<file path="config.mk">
export PLATFORM = asap7
export DESIGN_NAME = video_window_mover
export DESIGN_NICKNAME = d
export VERILOG_FILES = /design/src/rtl/video_win_pkg.sv /design/src/rtl/vwm_sync_edge.sv /design/src/rtl/video_window_mover.sv
export SDC_FILE = /design/constraint.sdc
export NUM_CORES = 1
export LEC_CHECK = 0
export BUFFER_PORTS_ARGS = -buffer_cell BUFx2_ASAP7_75t_R
export CORE_MARGIN = 2.5
export CORE_UTILIZATION = 54
export CORNER = WC
export CTS_CLUSTER_SIZE = 16
export DETAILED_ROUTE_END_ITERATION = 10
export PLACE_DENSITY = 0.78
export SETUP_SLACK_MARGIN = 15.0
export SLEW_MARGIN = 25
export SYNTH_ARGS = -nofsm -noshare
export SYNTH_HDL_FRONTEND = slang
export SYNTH_SLANG_ARGS = --single-unit
export TNS_END_PERCENT = 1
</file>
<file path="constraint.sdc">
# times in ps, capacitances in fF
create_clock -name I_sys_clk -period 810 [get_ports I_sys_clk]
set_input_delay 81 -clock I_sys_clk [delete_from_list [all_inputs] [get_ports I_sys_clk]]
set_output_delay 81 -clock I_sys_clk [all_outputs]
set_load 1 [all_outputs]
</file>
<file path="src/rtl/video_win_pkg.sv">
// Shared types and home-layout helpers for the video window mover.
package video_win_pkg;

  typedef enum logic [1:0] {
    StIdle,
    StCalc,
    StAddr,
    StDone
  } vwm_state_e;

  // Bits needed to hold a coordinate in 0..extent (XW / YW).
  function automatic int unsigned coord_w(input int unsigned extent);
    return $clog2(extent + 1);
  endfunction

  function automatic int unsigned home_x(input int unsigned k, input int unsigned cols,
                                         input int unsigned win_w);
    return (k % cols) * win_w;
  endfunction

  function automatic int unsigned home_y(input int unsigned k, input int unsigned cols,
                                         input int unsigned win_h);
    return (k / cols) * win_h;
  endfunction

  // 1 means the positive direction.
  function automatic logic init_dx(input int unsigned k);
    return (k % 2) == 0;
  endfunction

  function automatic logic init_dy(input int unsigned k, input int unsigned cols);
    return k < cols;
  endfunction

endpackage

</file>
<file path="src/rtl/vwm_sync_edge.sv">
// Two-flop synchroniser followed by a rising-edge detector.
module vwm_sync_edge (
  input  logic I_sys_clk,
  input  logic I_rst_n,
  input  logic I_sig,
  output logic O_rise
);

  logic [2:0] sh_q, sh_d;

  always_comb sh_d = {sh_q[1:0], I_sig};

  always_ff @(posedge I_sys_clk or negedge I_rst_n) begin
    if (!I_rst_n) sh_q <= '0;
    else          sh_q <= sh_d;
  end

  // sh_q[1] is the synced level, sh_q[2] its previous value.
  assign O_rise = sh_q[1] & ~sh_q[2];

endmodule

</file>
<file path="src/rtl/video_window_mover.sv">
// Bounces CH_NUM video windows around the frame once per vsync and derives their DDR
// start addresses; all outputs change together when an update completes.
module video_window_mover
  import video_win_pkg::*;
#(
  parameter int unsigned CH_NUM         = 4,
  parameter int unsigned GRID_COLS      = 2,
  parameter int unsigned H_ACT          = 1280,
  parameter int unsigned V_ACT          = 720,
  parameter int unsigned WIN_W          = 640,
  parameter int unsigned WIN_H          = 360,
  parameter int unsigned STEP           = 2,
  parameter int unsigned PIX_BYTES      = 4,
  parameter int unsigned BASE_ADDR      = 0,
  parameter int unsigned AXI_ADDR_WIDTH = 29,
  localparam int unsigned XW            = coord_w(H_ACT),
  localparam int unsigned YW            = coord_w(V_ACT)
) (
  input  logic                             I_sys_clk,
  input  logic                             I_rst_n,
  input  logic                             I_vs,
  input  logic                             I_move_en,
  output logic [CH_NUM*XW-1:0]             O_win_x,
  output logic [CH_NUM*YW-1:0]             O_win_y,
  output logic [CH_NUM*AXI_ADDR_WIDTH-1:0] O_win_addr,
  output logic                             O_upd_done,
  output logic                             O_busy
);

  localparam int unsigned AW   = AXI_ADDR_WIDTH;
  localparam int unsigned KW   = (CH_NUM > 1) ? $clog2(CH_NUM) : 1;
  localparam int unsigned XMAX = H_ACT - WIN_W;
  localparam int unsigned YMAX = V_ACT - WIN_H;
  localparam logic [KW-1:0] KLast = KW'(CH_NUM - 1);

  if (CH_NUM < 1 || CH_NUM > 8) begin : g_bad_ch
    $error("CH_NUM must be 1..8");
  end
  if (WIN_W > H_ACT || WIN_H > V_ACT) begin : g_bad_win
    $error("window larger than frame");
  end
  if (STEP == 0) begin : g_bad_step
    $error("STEP must be nonzero");
  end
  if (GRID_COLS == 0) begin : g_bad_cols
    $error("GRID_COLS must be nonzero");
  end else begin : g_home_chk
    for (genvar g = 0; g < CH_NUM; g++) begin : g_ch
      if (home_x(g, GRID_COLS, WIN_W) + WIN_W > H_ACT ||
          home_y(g, GRID_COLS, WIN_H) + WIN_H > V_ACT) begin : g_bad_home
        $error("home position outside frame");
      end
    end
  end

  // Address arithmetic done at AW bits wraps exactly like truncating the full result.
  function automatic logic [AW-1:0] pix_addr(input logic [XW-1:0] x, input logic [YW-1:0] y);
    return AW'(BASE_ADDR) + (AW'(y) * AW'(H_ACT) + AW'(x)) * AW'(PIX_BYTES);
  endfunction

  function automatic logic [XW-1:0] hx(input int unsigned k);
    return XW'(home_x(k, GRID_COLS, WIN_W));
  endfunction

  function automatic logic [YW-1:0] hy(input int unsigned k);
    return YW'(home_y(k, GRID_COLS, WIN_H));
  endfunction

  logic vs_rise;

  vwm_sync_edge u_vs_sync (
    .I_sys_clk (I_sys_clk),
    .I_rst_n   (I_rst_n),
    .I_sig     (I_vs),
    .O_rise    (vs_rise)
  );

  logic [1:0] men_q, men_d;

  vwm_state_e      state_q, state_d;
  logic [KW-1:0]   k_q, k_d;
  logic            move_q, move_d;
  logic [XW-1:0]   x_q [CH_NUM];
  logic [XW-1:0]   x_d [CH_NUM];
  logic [YW-1:0]   y_q [CH_NUM];
  logic [YW-1:0]   y_d [CH_NUM];
  logic [CH_NUM-1:0] dx_q, dx_d, dy_q, dy_d;
  logic [AW-1:0]   addr_q [CH_NUM];
  logic [AW-1:0]   addr_d [CH_NUM];
  logic [XW-1:0]   out_x_q [CH_NUM];
  logic [XW-1:0]   out_x_d [CH_NUM];
  logic [YW-1:0]   out_y_q [CH_NUM];
  logic [YW-1:0]   out_y_d [CH_NUM];
  logic [AW-1:0]   out_addr_q [CH_NUM];
  logic [AW-1:0]   out_addr_d [CH_NUM];

  always_comb begin
    men_d      = {men_q[0], I_move_en};
    state_d    = state_q;
    k_d        = k_q;
    move_d     = move_q;
    x_d        = x_q;
    y_d        = y_q;
    dx_d       = dx_q;
    dy_d       = dy_q;
    addr_d     = addr_q;
    out_x_d    = out_x_q;
    out_y_d    = out_y_q;
    out_addr_d = out_addr_q;

    unique case (state_q)
      StIdle: begin
        if (vs_rise) begin
          state_d = StCalc;
          k_d     = '0;
          move_d  = men_q[1];
        end
      end
      StCalc: begin
        if (!move_q) begin
          x_d[k_q]  = hx(32'(k_q));
          y_d[k_q]  = hy(32'(k_q));
          dx_d[k_q] = init_dx(32'(k_q));
          dy_d[k_q] = init_dy(32'(k_q), GRID_COLS);
        end else begin
          if (dx_q[k_q]) begin
            if (32'(x_q[k_q]) + STEP >= XMAX) begin
              x_d[k_q]  = XW'(XMAX);
              dx_d[k_q] = 1'b0;
            end else begin
              x_d[k_q] = x_q[k_q] + XW'(STEP);
            end
          end else if (32'(x_q[k_q]) <= STEP) begin
            x_d[k_q]  = '0;
            dx_d[k_q] = 1'b1;
          end else begin
            x_d[k_q] = x_q[k_q] - XW'(STEP);
          end

          if (dy_q[k_q]) begin
            if (32'(y_q[k_q]) + STEP >= YMAX) begin
              y_d[k_q]  = YW'(YMAX);
              dy_d[k_q] = 1'b0;
            end else begin
              y_d[k_q] = y_q[k_q] + YW'(STEP);
            end
          end else if (32'(y_q[k_q]) <= STEP) begin
            y_d[k_q]  = '0;
            dy_d[k_q] = 1'b1;
          end else begin
            y_d[k_q] = y_q[k_q] - YW'(STEP);
          end
        end
        if (k_q == KLast) begin
          k_d     = '0;
          state_d = StAddr;
        end else begin
          k_d = k_q + 1'b1;
        end
      end
      StAddr: begin
        addr_d[k_q] = pix_addr(x_q[k_q], y_q[k_q]);
        if (k_q == KLast) begin
          k_d     = '0;
          state_d = StDone;
          // Shadow-to-output copy lands on the edge that opens DONE, so the
          // done pulse coincides with the new values.
          out_x_d    = x_q;
          out_y_d    = y_q;
          out_addr_d = addr_d;
        end else begin
          k_d = k_q + 1'b1;
        end
      end
      StDone:  state_d = StIdle;
      default: state_d = StIdle;
    endcase
  end

  always_ff @(posedge I_sys_clk or negedge I_rst_n) begin
    if (!I_rst_n) begin
      men_q   <= '0;
      state_q <= StIdle;
      k_q     <= '0;
      move_q  <= 1'b0;
      for (int unsigned k = 0; k < CH_NUM; k++) begin
        x_q[k]        <= hx(k);
        y_q[k]        <= hy(k);
        dx_q[k]       <= init_dx(k);
        dy_q[k]       <= init_dy(k, GRID_COLS);
        addr_q[k]     <= pix_addr(hx(k), hy(k));
        out_x_q[k]    <= hx(k);
        out_y_q[k]    <= hy(k);
        out_addr_q[k] <= pix_addr(hx(k), hy(k));
      end
    end else begin
      men_q      <= men_d;
      state_q    <= state_d;
      k_q        <= k_d;
      move_q     <= move_d;
      x_q        <= x_d;
      y_q        <= y_d;
      dx_q       <= dx_d;
      dy_q       <= dy_d;
      addr_q     <= addr_d;
      out_x_q    <= out_x_d;
      out_y_q    <= out_y_d;
      out_addr_q <= out_addr_d;
    end
  end

  for (genvar g = 0; g < CH_NUM; g++) begin : g_pack
    assign O_win_x[g*XW +: XW]       = out_x_q[g];
    assign O_win_y[g*YW +: YW]       = out_y_q[g];
    assign O_win_addr[g*AW +: AW]    = out_addr_q[g];
  end

  assign O_upd_done = (state_q == StDone);
  assign O_busy     = (state_q != StIdle);

endmodule

</file>
<file path="asap7_excerpts/config.mk">
# From asap7/config.mk (excerpt)
# The design's config.mk overrides what is set with ?=.
export DONT_USE_CELLS          = *x1p*_ASAP7* *xp*_ASAP7*
export DONT_USE_CELLS          += SDF* ICG*
export IO_PLACER_H             ?= M4
export IO_PLACER_V             ?= M5
export PLACE_DENSITY ?= 0.60
export MIN_ROUTING_LAYER       ?= M2
export MIN_CLK_ROUTING_LAYER   ?= M4
export MAX_ROUTING_LAYER       ?= M7
</file>
<file path="asap7_excerpts/tech.lef">
# From asap7/lef/asap7_tech_1x_201209.lef (excerpt)
LAYER M2
  TYPE ROUTING ;
  DIRECTION HORIZONTAL ;
  WIDTH 0.018 ;
  PITCH 0.045 0.036 ;
END M2
LAYER M3
  TYPE ROUTING ;
  DIRECTION VERTICAL ;
  PITCH 0.036 ;
  WIDTH 0.018 ;
END M3
LAYER M4
  TYPE ROUTING ;
  DIRECTION HORIZONTAL ;
  PITCH 0.048 ;
  WIDTH 0.024 ;
END M4
LAYER M5
  TYPE ROUTING ;
  DIRECTION VERTICAL ;
  PITCH 0.048 ;
  WIDTH 0.024 ;
END M5
LAYER M6
  TYPE ROUTING ;
  DIRECTION HORIZONTAL ;
  PITCH 0.064 ;
  WIDTH 0.032 ;
END M6
LAYER M7
  TYPE ROUTING ;
  DIRECTION VERTICAL ;
  PITCH 0.064 ;
  WIDTH 0.032 ;
  TYPE ROUTING ;
  DIRECTION VERTICAL ;
END M7
# From asap7/lef/asap7sc7p5t_28_R_1x_220121a.lef (excerpt)
SITE asap7sc7p5t
  CLASS CORE ;
  SIZE 0.054 BY 0.270 ;
END asap7sc7p5t
</file>
<file path="asap7_excerpts/setRC.tcl">
# From asap7/setRC.tcl (excerpt)
# kohm/um and fF/um, for estimates until the routed wires are extracted.
set_layer_rc -layer M2 -resistance 4.62311E-02 -capacitance 1.84542E-01
set_layer_rc -layer M3 -resistance 3.63251E-02 -capacitance 1.53955E-01
set_layer_rc -layer M4 -resistance 2.03083E-02 -capacitance 1.89434E-01
set_layer_rc -layer M5 -resistance 1.93005E-02 -capacitance 1.71593E-01
set_layer_rc -layer M6 -resistance 1.18619E-02 -capacitance 1.76146E-01
set_layer_rc -layer M7 -resistance 1.25311E-02 -capacitance 1.47030E-01
set_wire_rc -signal -resistance 3.23151E-02 -capacitance 1.73323E-01
set_wire_rc -clock -resistance 5.13971E-02 -capacitance 1.44549E-01
</file>
<file path="asap7_excerpts/cells.lib">
/* Parts of the Liberty data used for synthesis and timing (excerpt, values as in the source). It
   holds, for a selection of cell families, the type with the most instances after synthesis of run
   1. It also covers part of the worst setup path after synthesis of run 1. Delay tables are given
   for some arcs of that path. Where several tables fit an arc's edges, the slowest sets its delay;
   tables that set no delay on this path are left out. The other tables are samples, cut to their
   first index points. All files have the units and conditions of the first. Other cells, attributes
   and tables are omitted. */
/* asap7/lib/NLDM/asap7sc7p5t_AO_RVT_SS_nldm_211120.lib.gz */
library (asap7sc7p5t_AO_RVT_SS_nldm_211120) {
  delay_model : table_lookup;
  capacitive_load_unit (1,ff);
  leakage_power_unit : "1pW";
  time_unit : "1ps";
  voltage_unit : "1V";
  nom_temperature : 100;
  nom_voltage : 0.63;
  operating_conditions (PVT_0P63V_100C) {
    process : 1;
    temperature : 100;
    voltage : 0.63;
  }
  lu_table_template (delay_template_7x7_x1) {
    variable_1 : input_net_transition;
    variable_2 : total_output_net_capacitance;
  }
  cell (AO211x2_ASAP7_75t_R) {
    area : 0.23328;
    pin (Y) {
      direction : output;
      function : "(A1 * A2) + (B) + (C)";
      timing () {
        related_pin : "B";
        timing_sense : positive_unate;
        timing_type : combinational;
        when : "(A1 * !A2 * !C)";
        cell_fall (delay_template_7x7_x1) {
          index_1 ("5, 10, 20, 40, 80, 160, 320");
          index_2 ("1.44, 2.88, 5.76, 11.52, 23.04, 46.08, 92.16");
          values ( \
            "35.876, 41.1644, 49.8298, 64.9408, 93.3564, 149.324, 260.918", \
            "37.1013, 42.3927, 51.0607, 66.174, 94.5916, 150.559, 262.155", \
            "39.3848, 44.6761, 53.3469, 68.4621, 96.8848, 152.865, 264.461", \
            "43.812, 49.0911, 57.7385, 72.9043, 101.383, 157.41, 268.964", \
            "50.2559, 55.7782, 64.7459, 80.1327, 108.658, 164.621, 276.218", \
            "58.5988, 64.4609, 73.7845, 89.5074, 118.319, 174.535, 286.151", \
            "67.6088, 73.982, 83.7287, 100.062, 128.949, 185.407, 297.313" \
          );
        }
      }
    }
    pin (A1) {
      direction : input;
      capacitance : 0.843544;
      rise_capacitance : 0.834482;
      fall_capacitance : 0.843544;
    }
    pin (A2) {
      direction : input;
      capacitance : 0.793978;
      rise_capacitance : 0.789468;
      fall_capacitance : 0.793978;
    }
    pin (B) {
      direction : input;
      capacitance : 0.768002;
      rise_capacitance : 0.759513;
      fall_capacitance : 0.768002;
    }
    pin (C) {
      direction : input;
      capacitance : 0.807729;
      rise_capacitance : 0.807729;
      fall_capacitance : 0.805662;
    }
  }
}
/* asap7/lib/NLDM/asap7sc7p5t_INVBUF_RVT_SS_nldm_220122.lib.gz */
library (asap7sc7p5t_INVBUF_RVT_SS_nldm_211120) {
  lu_table_template (delay_template_7x7_x1) {
    variable_1 : input_net_transition;
    variable_2 : total_output_net_capacitance;
  }
  cell (BUFx2_ASAP7_75t_R) {
    area : 0.0729;
    leakage_power () {
      value : 1885.9;
    }
    pin (Y) {
      direction : output;
      function : "A";
    }
    pin (A) {
      direction : input;
      capacitance : 0.5065;
      rise_capacitance : 0.5065;
      fall_capacitance : 0.506375;
    }
  }
  cell (BUFx6f_ASAP7_75t_R) {
    area : 0.1458;
    pin (Y) {
      direction : output;
      function : "A";
      timing () {
        related_pin : "A";
        timing_sense : positive_unate;
        timing_type : combinational;
        cell_fall (delay_template_7x7_x1) {
          index_1 ("5, 10, 20, 40, 80, 160, 320");
          index_2 ("2.88, 5.76, 11.52, 23.04, 46.08, 92.16, 184.32");
          values ( \
            "23.4347, 26.8166, 32.4494, 42.4492, 61.4884, 99.0754, 174.014", \
            "25.3251, 28.6431, 34.2268, 44.2316, 63.2571, 100.827, 175.808", \
            "28.8082, 32.1925, 37.8381, 47.8333, 66.8814, 104.484, 179.415", \
            "35.6888, 39.0962, 44.7122, 54.6717, 73.7153, 111.175, 186.126", \
            "45.8207, 49.4843, 55.4354, 65.6246, 84.6795, 122.125, 197.015", \
            "59.1864, 63.2342, 69.599, 80.1976, 99.4632, 136.81, 211.456", \
            "76.2117, 80.7925, 87.8708, 99.0524, 118.571, 156.154, 230.7" \
          );
        }
      }
    }
    pin (A) {
      direction : input;
      capacitance : 1.11924;
      rise_capacitance : 1.11924;
      fall_capacitance : 1.11802;
    }
  }
  cell (INVx1_ASAP7_75t_R) {
    area : 0.04374;
    leakage_power () {
      value : 707.158;
    }
    pin (Y) {
      direction : output;
      function : "!A";
    }
    pin (A) {
      direction : input;
      capacitance : 0.578766;
      rise_capacitance : 0.578766;
      fall_capacitance : 0.578112;
    }
  }
}
/* asap7/lib/NLDM/asap7sc7p5t_OA_RVT_SS_nldm_211120.lib.gz */
library (asap7sc7p5t_OA_RVT_SS_nldm_211120) {
  cell (OA21x2_ASAP7_75t_R) {
    area : 0.10206;
    leakage_power () {
      value : 2495.68;
    }
    pin (Y) {
      direction : output;
      function : "(A1 * B) + (A2 * B)";
    }
    pin (A1) {
      direction : input;
      capacitance : 0.513005;
      rise_capacitance : 0.508331;
      fall_capacitance : 0.513005;
    }
    pin (A2) {
      direction : input;
      capacitance : 0.542924;
      rise_capacitance : 0.542924;
      fall_capacitance : 0.542145;
    }
    pin (B) {
      direction : input;
      capacitance : 0.531608;
      rise_capacitance : 0.531608;
      fall_capacitance : 0.525547;
    }
  }
}
/* asap7/lib/NLDM/asap7sc7p5t_SEQ_RVT_SS_nldm_220123.lib */
library (asap7sc7p5t_SEQ_RVT_SS_nldm_220123) {
  power_lut_template (passive_power_template_7x1) {
    variable_1 : input_transition_time;
  }
  cell (DFFASRHQNx1_ASAP7_75t_R) {
    area : 0.37908;
    leakage_power () {
      value : 4004.39;
    }
    pin (QN) {
      direction : output;
      function : "IQN";
    }
    pin (CLK) {
      direction : input;
      capacitance : 0.433982;
      rise_capacitance : 0.433982;
      fall_capacitance : 0.433396;
      internal_power () {
        when : "(!D * !RESETN * !SETN * !QN)";
        rise_power (passive_power_template_7x1) {
          index_1 ("5, 10, 20");
          values ( \
            "0.212268, 0.210696, 0.208206" \
          );
        }
      }
    }
    pin (D) {
      direction : input;
      capacitance : 0.527811;
      rise_capacitance : 0.527811;
      fall_capacitance : 0.521693;
    }
    pin (RESETN) {
      direction : input;
      capacitance : 0.704025;
      rise_capacitance : 0.704025;
      fall_capacitance : 0.701066;
    }
    pin (SETN) {
      direction : input;
      capacitance : 1.02641;
      rise_capacitance : 1.02641;
      fall_capacitance : 1.0259;
    }
    ff (IQN,IQNN) {
      clear : "!SETN";
      clocked_on : "CLK";
      next_state : "!D";
      preset : "!RESETN";
    }
  }
}
/* asap7/lib/NLDM/asap7sc7p5t_SIMPLE_RVT_SS_nldm_211120.lib.gz */
library (asap7sc7p5t_SIMPLE_RVT_SS_nldm_211120) {
  lu_table_template (delay_template_7x7_x1) {
    variable_1 : input_net_transition;
    variable_2 : total_output_net_capacitance;
  }
  cell (NAND2x1_ASAP7_75t_R) {
    area : 0.08748;
    leakage_power () {
      value : 1019.9;
    }
    pin (Y) {
      direction : output;
      function : "(!A) + (!B)";
    }
    pin (A) {
      direction : input;
      capacitance : 0.924899;
      rise_capacitance : 0.924899;
      fall_capacitance : 0.89242;
    }
    pin (B) {
      direction : input;
      capacitance : 0.924444;
      rise_capacitance : 0.924352;
      fall_capacitance : 0.924444;
    }
  }
  cell (XOR2x2_ASAP7_75t_R) {
    area : 0.16038;
    pin (Y) {
      direction : output;
      function : "(A * !B) + (!A * B)";
      timing () {
        related_pin : "A";
        timing_sense : positive_unate;
        timing_type : combinational;
        when : "!B";
        cell_fall (delay_template_7x7_x1) {
          index_1 ("5, 10, 20, 40, 80, 160, 320");
          index_2 ("1.44, 2.88, 5.76, 11.52, 23.04, 46.08, 92.16");
          values ( \
            "39.8352, 45.4082, 54.4166, 69.8652, 98.5067, 154.591, 266.287", \
            "41.1186, 46.6898, 55.6935, 71.1532, 99.8011, 155.88, 267.567", \
            "43.9556, 49.5256, 58.5288, 73.9917, 102.651, 158.723, 270.423", \
            "50.4115, 55.9178, 64.9187, 80.3782, 109.038, 165.118, 276.803", \
            "61.8452, 67.5368, 76.4102, 91.9969, 120.786, 176.875, 288.549", \
            "77.5574, 83.5765, 93.1046, 109.014, 137.993, 194.148, 305.75", \
            "98.5988, 105.341, 115.534, 132.032, 161.177, 217.725, 329.271" \
          );
        }
      }
      timing () {
        related_pin : "A";
        timing_sense : negative_unate;
        timing_type : combinational;
        when : "B";
        cell_fall (delay_template_7x7_x1) {
          index_1 ("5, 10, 20, 40, 80, 160, 320");
          index_2 ("1.44, 2.88, 5.76, 11.52, 23.04, 46.08, 92.16");
          values ( \
            "38.7951, 43.399, 51.1215, 65.4674, 93.5246, 149.313, 260.811", \
            "40.4093, 44.889, 52.5975, 66.9398, 94.9913, 150.843, 262.336", \
            "43.435, 47.949, 55.7055, 70.0696, 98.0914, 153.939, 265.452", \
            "48.8812, 53.4077, 61.191, 75.5377, 103.569, 159.415, 270.929", \
            "56.2571, 60.7803, 68.5184, 82.8965, 110.904, 166.744, 278.239", \
            "66.4639, 71.0301, 78.7995, 93.1583, 121.203, 176.993, 288.514", \
            "80.2019, 84.8317, 92.7262, 107.144, 135.201, 191.003, 302.483" \
          );
        }
      }
    }
    pin (A) {
      direction : input;
      capacitance : 0.847255;
      rise_capacitance : 0.783507;
      fall_capacitance : 0.847255;
    }
    pin (B) {
      direction : input;
      capacitance : 0.901156;
      rise_capacitance : 0.901156;
      fall_capacitance : 0.893152;
    }
  }
}
</file>
# Cells and area after synthesis of run 1, for the excerpt's cell types
[synth_cell_usage]
columns = ["cell", "count", "total_area_um2"]
rows = [
  ["DFFASRHQNx1", 389, 147.462],
  ["INVx1", 269, 11.766],
  ["NAND2x1", 263, 23.007],
  ["OA21x2", 248, 25.311],
  ["BUFx2", 119, 8.675],
  ["AO211x2", 24, 5.599],
  ["XOR2x2", 12, 1.925],
  ["BUFx6f", 2, 0.292],
  ["other types (36)", 715, 76.443],
  ["total", 2041, 300.479],
]

# Slew, load and delay along the worst setup path after synthesis of run 1
# No wires, ideal clock.
[synth_path_start]
kind = "register -> register"
launch_clk_at_ps = 0.0
[synth_path_arcs]
columns = ["cell", "arc", "edges", "input_transition_ps", "load_fF", "arc_delay_ps"]
rows = [
  ["DFFASRHQNx1", "CLK->QN", "rise->fall", 0.0, 1.12, 83.7],
  ["BUFx6f", "A->Y", "fall->fall", 40.5, 8.38, 41.8],
  ["BUFx3", "A->Y", "fall->fall", 21.8, 6.23, 40.6],
  ["AND2x2", "B->Y", "fall->fall", 27.9, 0.77, 34.4],
  ["AO211x2", "B->Y", "fall->fall", 13.4, 2.58, 42.1],
  ["NAND2x1", "A->Y", "fall->rise", 23.1, 2.87, 35.6],
  ["BUFx2", "A->Y", "rise->rise", 52.0, 6.43, 57.0],
  ["XOR2x2", "A->Y", "rise->fall", 51.4, 1.84, 52.2],
  ["FAx1", "B->CON", "fall->rise", 20.9, 0.58, 33.7],
  ["INVx1", "A->Y", "rise->fall", 52.1, 1.64, 27.5],
  ["AO32x1", "B2->Y", "fall->fall", 28.9, 0.36, 47.4],
  ["OA211x2", "B->Y", "fall->fall", 15.2, 0.93, 53.8],
  ["AO221x1", "A2->Y", "fall->fall", 21.9, 3.44, 66.1],
  ["XOR2x2", "A->Y", "fall->fall", 45.3, 1.90, 53.7],
  ["OR5x1", "E->Y", "fall->fall", 21.4, 2.76, 91.2],
  ["AOI22x1", "B2->Y", "fall->rise", 47.6, 3.94, 49.0],
  ["AO31x2", "A1->Y", "rise->rise", 72.5, 0.53, 43.6],
]
[synth_capture]
arrival_time_ps = 853.3
required_time_ps = 775.5
slack_ps = -77.7

==> impl_metrics.tcl, run 1 <==
set metrics [dict create \
    tightest_slew_ps 257 \
    firstDrtPassIters 6 \
    area_delta_synth_final_pct 17.1 \
    arrival_ps 958 \
    relSlewSlack_pct 19.8 \
    start_kind "register" \
    setup_ws_ps -37.8 \
    critPathKind "register to register" \
    status "finished, violations left" \
    hold_violations 0 \
    crit_end "addr_q[50]" \
    final_cells 2862 \
    fillers 2734 \
    drive_gt1_share_pct 33.9 \
    rr_worst_depth 16 \
    ant_nets 0 \
    yosys_most_used_dff "DFFASRHQNx1" \
    violations "negative setup slack" \
    die_w_um 28.6 \
    p_per_area_nw_per_um2 8720 \
    grt_setup_unrepaired "true" \
    synth_common_cells "389 x DFFASRHQNx1, 269 x INVx1, 263 x NAND2x1, 248 x OA21x2, 119 x BUFx2" \
    required_ps 920 \
    finalCritPeriodShare_pct 105 \
    nets 2699 \
    crit_buf_inv 3 \
    finalPower_w 0.00307 \
    gp_congestion 0.616 \
    max_stage_delay_ps 99 \
    diodes 0 \
    synthArstFlopShare_pct 100 \
    crit_fanout 5 \
    synth_area_leaders "DFFASRHQNx1 49%, OA21x2 8.4%, NAND2x1 7.7%" \
    rows 86 \
    setup-violations-final 16 \
    synth_seq_cells 389 \
    root_buffer "BUFx8" \
    cts_sinks 389 \
    post-route-min-period_ps 848 \
    irDropWorstVdd_v 0.00452 \
    clock_latency_ps 145 \
    cp-startpoint "k_q[0]" \
    worstSetupEndpointType "register" \
    first_global_vias 18915 \
    wl_per_cell_um 2.52 \
    netlist.area_leader.share_pct 49.1 \
    track_usage_pct 10.2 \
    r2r_slack_ps -38 \
    drv_slew 0 \
    numPortBuffers 205 \
    dpl_cell_area_um2 338 \
    final_util_pct 64.4 \
    tritoncts "built" \
    hold_path_class "input port to async pin" \
    finalInstanceArea_um2 352 \
    htreeDepth 1 \
    synth_area_um2 300 \
    multi_input_area_um2 131 \
    synth_warnings 1 \
    clkTransAtPathRegs_ps 21 \
    syn_area_per_cell_um2 0.147 \
    start_util_pct 55.0 \
    grt_pass1_wl_um 10800 \
    synth.most_common_cell "DFFASRHQNx1" \
    yosys.area.top_type "DFFASRHQNx1" \
    ys_types 44 \
    drt_iter0_drc 660 \
    cpMostUsedCell "XNOR2x2" \
    path_depth 16 \
    max_freq_ghz 1.18 \
    crit_family "simple AND/OR/NAND/NOR gates" \
    io_pins 206 \
    fin_skew_ps 17.4 \
    grt_max_degree 85 \
    power.leakage_nw 3300 \
    register_area_um2 147 \
    syn-instance-count 2041 \
    ys_seq_area_share_pct 49.1 \
    core_um2 547 \
    grt_overflow_total 0 \
    hpwl_um 5380 \
    worstPathCellList "BUFx6f -> BUFx6f -> AND2x2 -> AO211x2 -> NAND2x2 -> XNOR2x2 -> AND3x2 -> FAx1 -> INVx1 -> XNOR2x2 -> XNOR2x2 -> OR4x1 -> OR2x2 -> OR5x1 -> XOR2x2 -> AO21x1" \
    die_area_um2 817 \
    die_h_um 28.6 \
    reg2reg_from "k_q[0]" \
    drc 0 \
    via_count 21367 \
    cp_slowest_cell "DFFASRHQNx1" \
    clock_path_buffers 3 \
    cts_buffers 28 \
    wirelength_um 7230 \
    maxCapViolations 0 \
    r2r_end "addr_q[50]" \
    vias_per_cell 7.47 \
    dp_cells 2804 \
]
-- through the flow --
stage	hold WS, ps	setup slack (ps)	TNS, ps
after detailed placement	69.1	-52.5	-576
after CTS	8.85	-36.7	-451
final	14.4	-37.8	-467
after floorplan	38.2	-40.0	-302
after global placement	67.3	-30.2	-339
after global routing	11.2	-56.2	-776
-- cells by family after synthesis --
family / count (synthesis) / synth area share (%)
fa+ha+maj: 6 / 0.383
flops: 389 / 49.1
other cells: 1 / 0.0146
simple gates: 609 / 18.1
compound gates: 588 / 22.8
buf+inv: 405 / 7.36
xor+xnor: 43 / 2.30
-- layer usage --
metal / part of all wire (%) / track usage, % / routed length (um) / up-vias
M1: - / - / - / 7562
M2: 34 / 24.5 / 2480 / 11813
M3: 49 / 20.7 / 3540 / 1797
M4: 14 / 3.05 / 1050 / 195
M5: 2.2 / 1.45 / 160 / 0
M6: 0 / 0 / 0 / 0
M7: 0 / 0 / 0 / -
-- sequential cells by signal, summed over array words and instances, names as in the netlist --
register	count
O_win_addr	116
O_win_x	44
O_win_y	40
addr_q	87
dx_q	4
dy_q	4
k_q	2
men_q	2
move_q	1
state_q	2
u_vs_sync.sh_q	3
x_q	44
y_q	40
-- tightest hold or removal path: stages --
cell,delay (ps)
BUFx2,19
BUFx2,23
BUFx2,24
BUFx8,45
-- report_power, final --
part | internal, W | total, W | leakage [nW] | switching, W
Combinational | 0.000917 | 0.00192 | 2220 | 0.000995
Sequential | 0.000690 | 0.000818 | 884 | 0.000127
Clock | 0.000184 | 0.000336 | 197 | 0.000152
Total | 0.00179 | 0.00307 | 3300 | 0.00127
-- cells in the final DEF, fill, tap and decap left out, drive strengths merged, types with 8 or more instances in the layout --
master and count:
AOI21 72, OA22 15, OR4 12, AO211 24, BUF 391, XOR2 12, AO221 13, AOI22 12
TIEHI 389, NOR2 90, OAI21 27, AOI211 11, AND3 42, AO21 78, XNOR2 31, AND4 11
AO22 10, OA211 41, AO32 21, OR2 22, NAND2 264, OAI22 8, DFFASRHQN 389, OR3 56
INV 274, AND2 104, OA21 248
-- worst min-delay path by stage --
stage,start,to,slack [ps],depth (start not counted)
2_1_floorplan,I_rst_n,O_win_addr[100],38,0
3_3_place_gp,u_vs_sync.sh_q[0],u_vs_sync.sh_q[1],67,1
3_5_place_dp,men_q[0],men_q[1],69,1
4_1_cts,I_move_en,men_q[0],9,4
5_1_grt,I_rst_n,O_win_addr[20],11,4
6_report,I_rst_n,addr_q[98],14,4
-- layout make-up --
| type | count | area share [%] |
|---|---|---|
| flip-flops and latches | 389 | 41.9 |
| tie cells | 389 | 4.84 |
| repair buffers | 362 | 8.40 |
| well taps | 172 | 1.43 |
| clock buffers | 29 | 2.52 |
| inverters | 274 | 3.46 |
| multi-input cells | 1246 | 37.4 |
| clock inverters | 1 | 0.0912 |
-- timing repair --
item / 4_1_cts / 5_1_grt
pin swaps: 11 / 10
endpoints found under the hold margin: 73 / 0
endpoints found under the setup margin: 24 / 30
hold buffers: 10 / 0
cloned: 2 / 0
setup buffers: 8 / 0
Note: power is estimated with default switching activity, not from simulation.
==> run 2, diff against run 1 <==
BUFFER_PORTS_ARGS = unset   (was -buffer_cell BUFx2_ASAP7_75t_R)
CORE_UTILIZATION = 57   (was 54)
DONT_BUFFER_PORTS = 1   (was unset)
==> run 2 against run 1 <==
Compared with the run above: the run still ends with negative setup slack unresolved; die area decreased by 4.4%; wire length decreased by 3.8%; power decreased by 4.0%; setup slack got worse by 3.8 ps; count of clock-buffer cells in the layout unchanged; critical path depth unchanged; final cell count decreased by 7.2%; largest cell class unchanged.
==> impl_metrics.tcl, run 2 (same netlist as run 1, synthesis figures left out) <==
set metrics [dict create \
    drt_iter0_drc 561 \
    final_util_pct 64.9 \
    firstDrtPassIters 4 \
    rr_worst_depth 16 \
    worstPathCellList "BUFx6f -> AND2x2 -> AO211x2 -> BUFx4f -> NAND2x2 -> INVx2 -> FAx1 -> INVx1 -> AOI221x1 -> NAND3x1 -> AOI22x1 -> AO221x1 -> XNOR2x2 -> OR5x1 -> XOR2x2 -> AO21x1" \
    root_buffer "BUFx8" \
    tritoncts "built" \
    r2r_slack_ps -42 \
    path_depth 16 \
    finalCritPeriodShare_pct 105 \
    irDropWorstVdd_v 0.00535 \
    maxCapViolations 0 \
    wl_m3_um 3320 \
    critPathKind "register to register" \
    drive_gt1_share_pct 28.4 \
    grt_overflow_total 0 \
    area_delta_synth_final_pct 12.2 \
    die_area_um2 782 \
    start_util_pct 57.9 \
    violations "negative setup slack" \
    reg2reg_from "k_q[0]" \
    drc 0 \
    mostFrequentLayoutCells "389 x DFFASRHQNx1, 389 x TIEHIx1, 266 x INVx1" \
    wl_m4_um 1020 \
    worstSetupEndpointType "register" \
    diodes 0 \
    hold_path_class "input port to async pin" \
    via_count 20448 \
    grt_max_degree 160 \
    status "finished, violations left" \
    clock_latency_ps 147 \
    top_layer_used "M6" \
    grt_setup_unrepaired "true" \
    clock_path_buffers 3 \
    setup-violations-final 16 \
    power.leakage_nw 3080 \
    ant_nets 0 \
    tightest_slew_ps 236 \
    htreeDepth 1 \
    cp_slowest_cell "DFFASRHQNx1" \
    grt_pass1_wl_um 10500 \
    core_um2 519 \
    drv_slew 0 \
    dp_cells 2608 \
    die_h_um 28.0 \
    required_ps 916 \
    track_usage_pct 10.3 \
    cp-startpoint "k_q[0]" \
    nets 2496 \
    max_stage_delay_ps 99 \
    largest_reg_flops 116 \
    rows 84 \
    max_freq_ghz 1.17 \
    cts_buffers 28 \
    setup_ws_ps -41.6 \
    final_cells 2655 \
    hold_violations 0 \
    gp_congestion 0.624 \
    crit_fanout 19 \
    fin_skew_ps 20.1 \
    fillers 2649 \
    vias_per_cell 7.70 \
    post-route-min-period_ps 852 \
    cts_sinks 389 \
    die_w_um 28.0 \
    r2r_end "addr_q[79]" \
    arrival_ps 958 \
    clkTransAtPathRegs_ps 22 \
    start_kind "register" \
    p_per_area_nw_per_um2 8740 \
    numPortBuffers 0 \
    wirelength_m2_um 2400 \
    wirelength_um 6950 \
    relSlewSlack_pct 26.2 \
    first_global_vias 17844 \
    io_pins 206 \
    hpwl_um 5230 \
    timing.hold.ws_ps 8.07 \
    finalInstanceArea_um2 337 \
    dpl_cell_area_um2 326 \
    crit_buf_inv 4 \
    crit_family "simple AND/OR/NAND/NOR gates" \
    wl_per_cell_um 2.62 \
]
run 2: changes by cell type in the layout (fill, tap and decap cells not counted), moves of 2 or more:
cell,change
BUFx2,-201
BUFx16f,-6
BUFx4f,+2
INVx2,+2
BUFx5,-4
BUFx3,-4
BUFx8,-2
BUFx24,+5
BUFx6f,+7
run 2: per-layer routing:
layer	global-route usage, %	vias up
M7	0	-
M6	0	0
M5	2.00	2
M4	3.61	226
M3	20.4	1781
M2	24.5	11283
M1	-	7156
run 2: where the power goes:
part / internal [W] / leakage (nW) / switching [W]
registers: 0.000691 / 884 / 0.000125
logic: 0.000827 / 2000 / 0.000967
clock network: 0.000184 / 197 / 0.000150
run 2: layout make-up:
class	count	area (um^2)	share of cell area, %
tap	168	4.90	1.45
tie	389	17.0	5.05
multi-input combinational	1246	131	38.9
sequential	389	147	43.7
clock inverter	1	0.321	0.0951
clock buffer	29	8.86	2.63
inverter	274	12.2	3.61
timing repair buffer	159	15.2	4.51
run 2: worst max path at each step:
stage               slack [ps]              end
finish                     -42       addr_q[79]
floorplan                  -40      addr_q[108]
CTS                        -18       addr_q[79]
global placement           -32  O_win_addr[108]
global route               -56       addr_q[79]
detailed placement         -55       addr_q[79]
run 2: worst reg2reg max path, delay by kind of cell (launching register included):
| family | cells | stage delay [ps] |
|---|---|---|
| AND/OR/NAND/NOR | 4 | 199 |
| AO/OA/AOI/OAI | 5 | 176 |
| buffers and inverters | 4 | 138 |
| XOR/XNOR | 2 | 110 |
| flip-flops | 1 | 99 |
| adder cells (fa/ha/maj) | 1 | 89 |
run 2: what timing repair did:
item,in CTS,in global routing
hold buffers,11,0
setup buffers,1,1
pin swaps,2,4
setup endpoints to repair,25,27
endpoints found under the hold margin,288,0
gates cloned,0,0
gates resized for setup,6,5
run 2: metrics by stage:
step	TNS [ps]	setup WS, ps	power, W
after CTS	-166	-18.5	0.00293
after global routing	-695	-56.2	0.00305
after floorplan	-302	-40.0	0.00224
after detailed placement	-628	-55.5	0.00259
final	-455	-41.6	0.00295
after global placement	-328	-31.8	0.00255
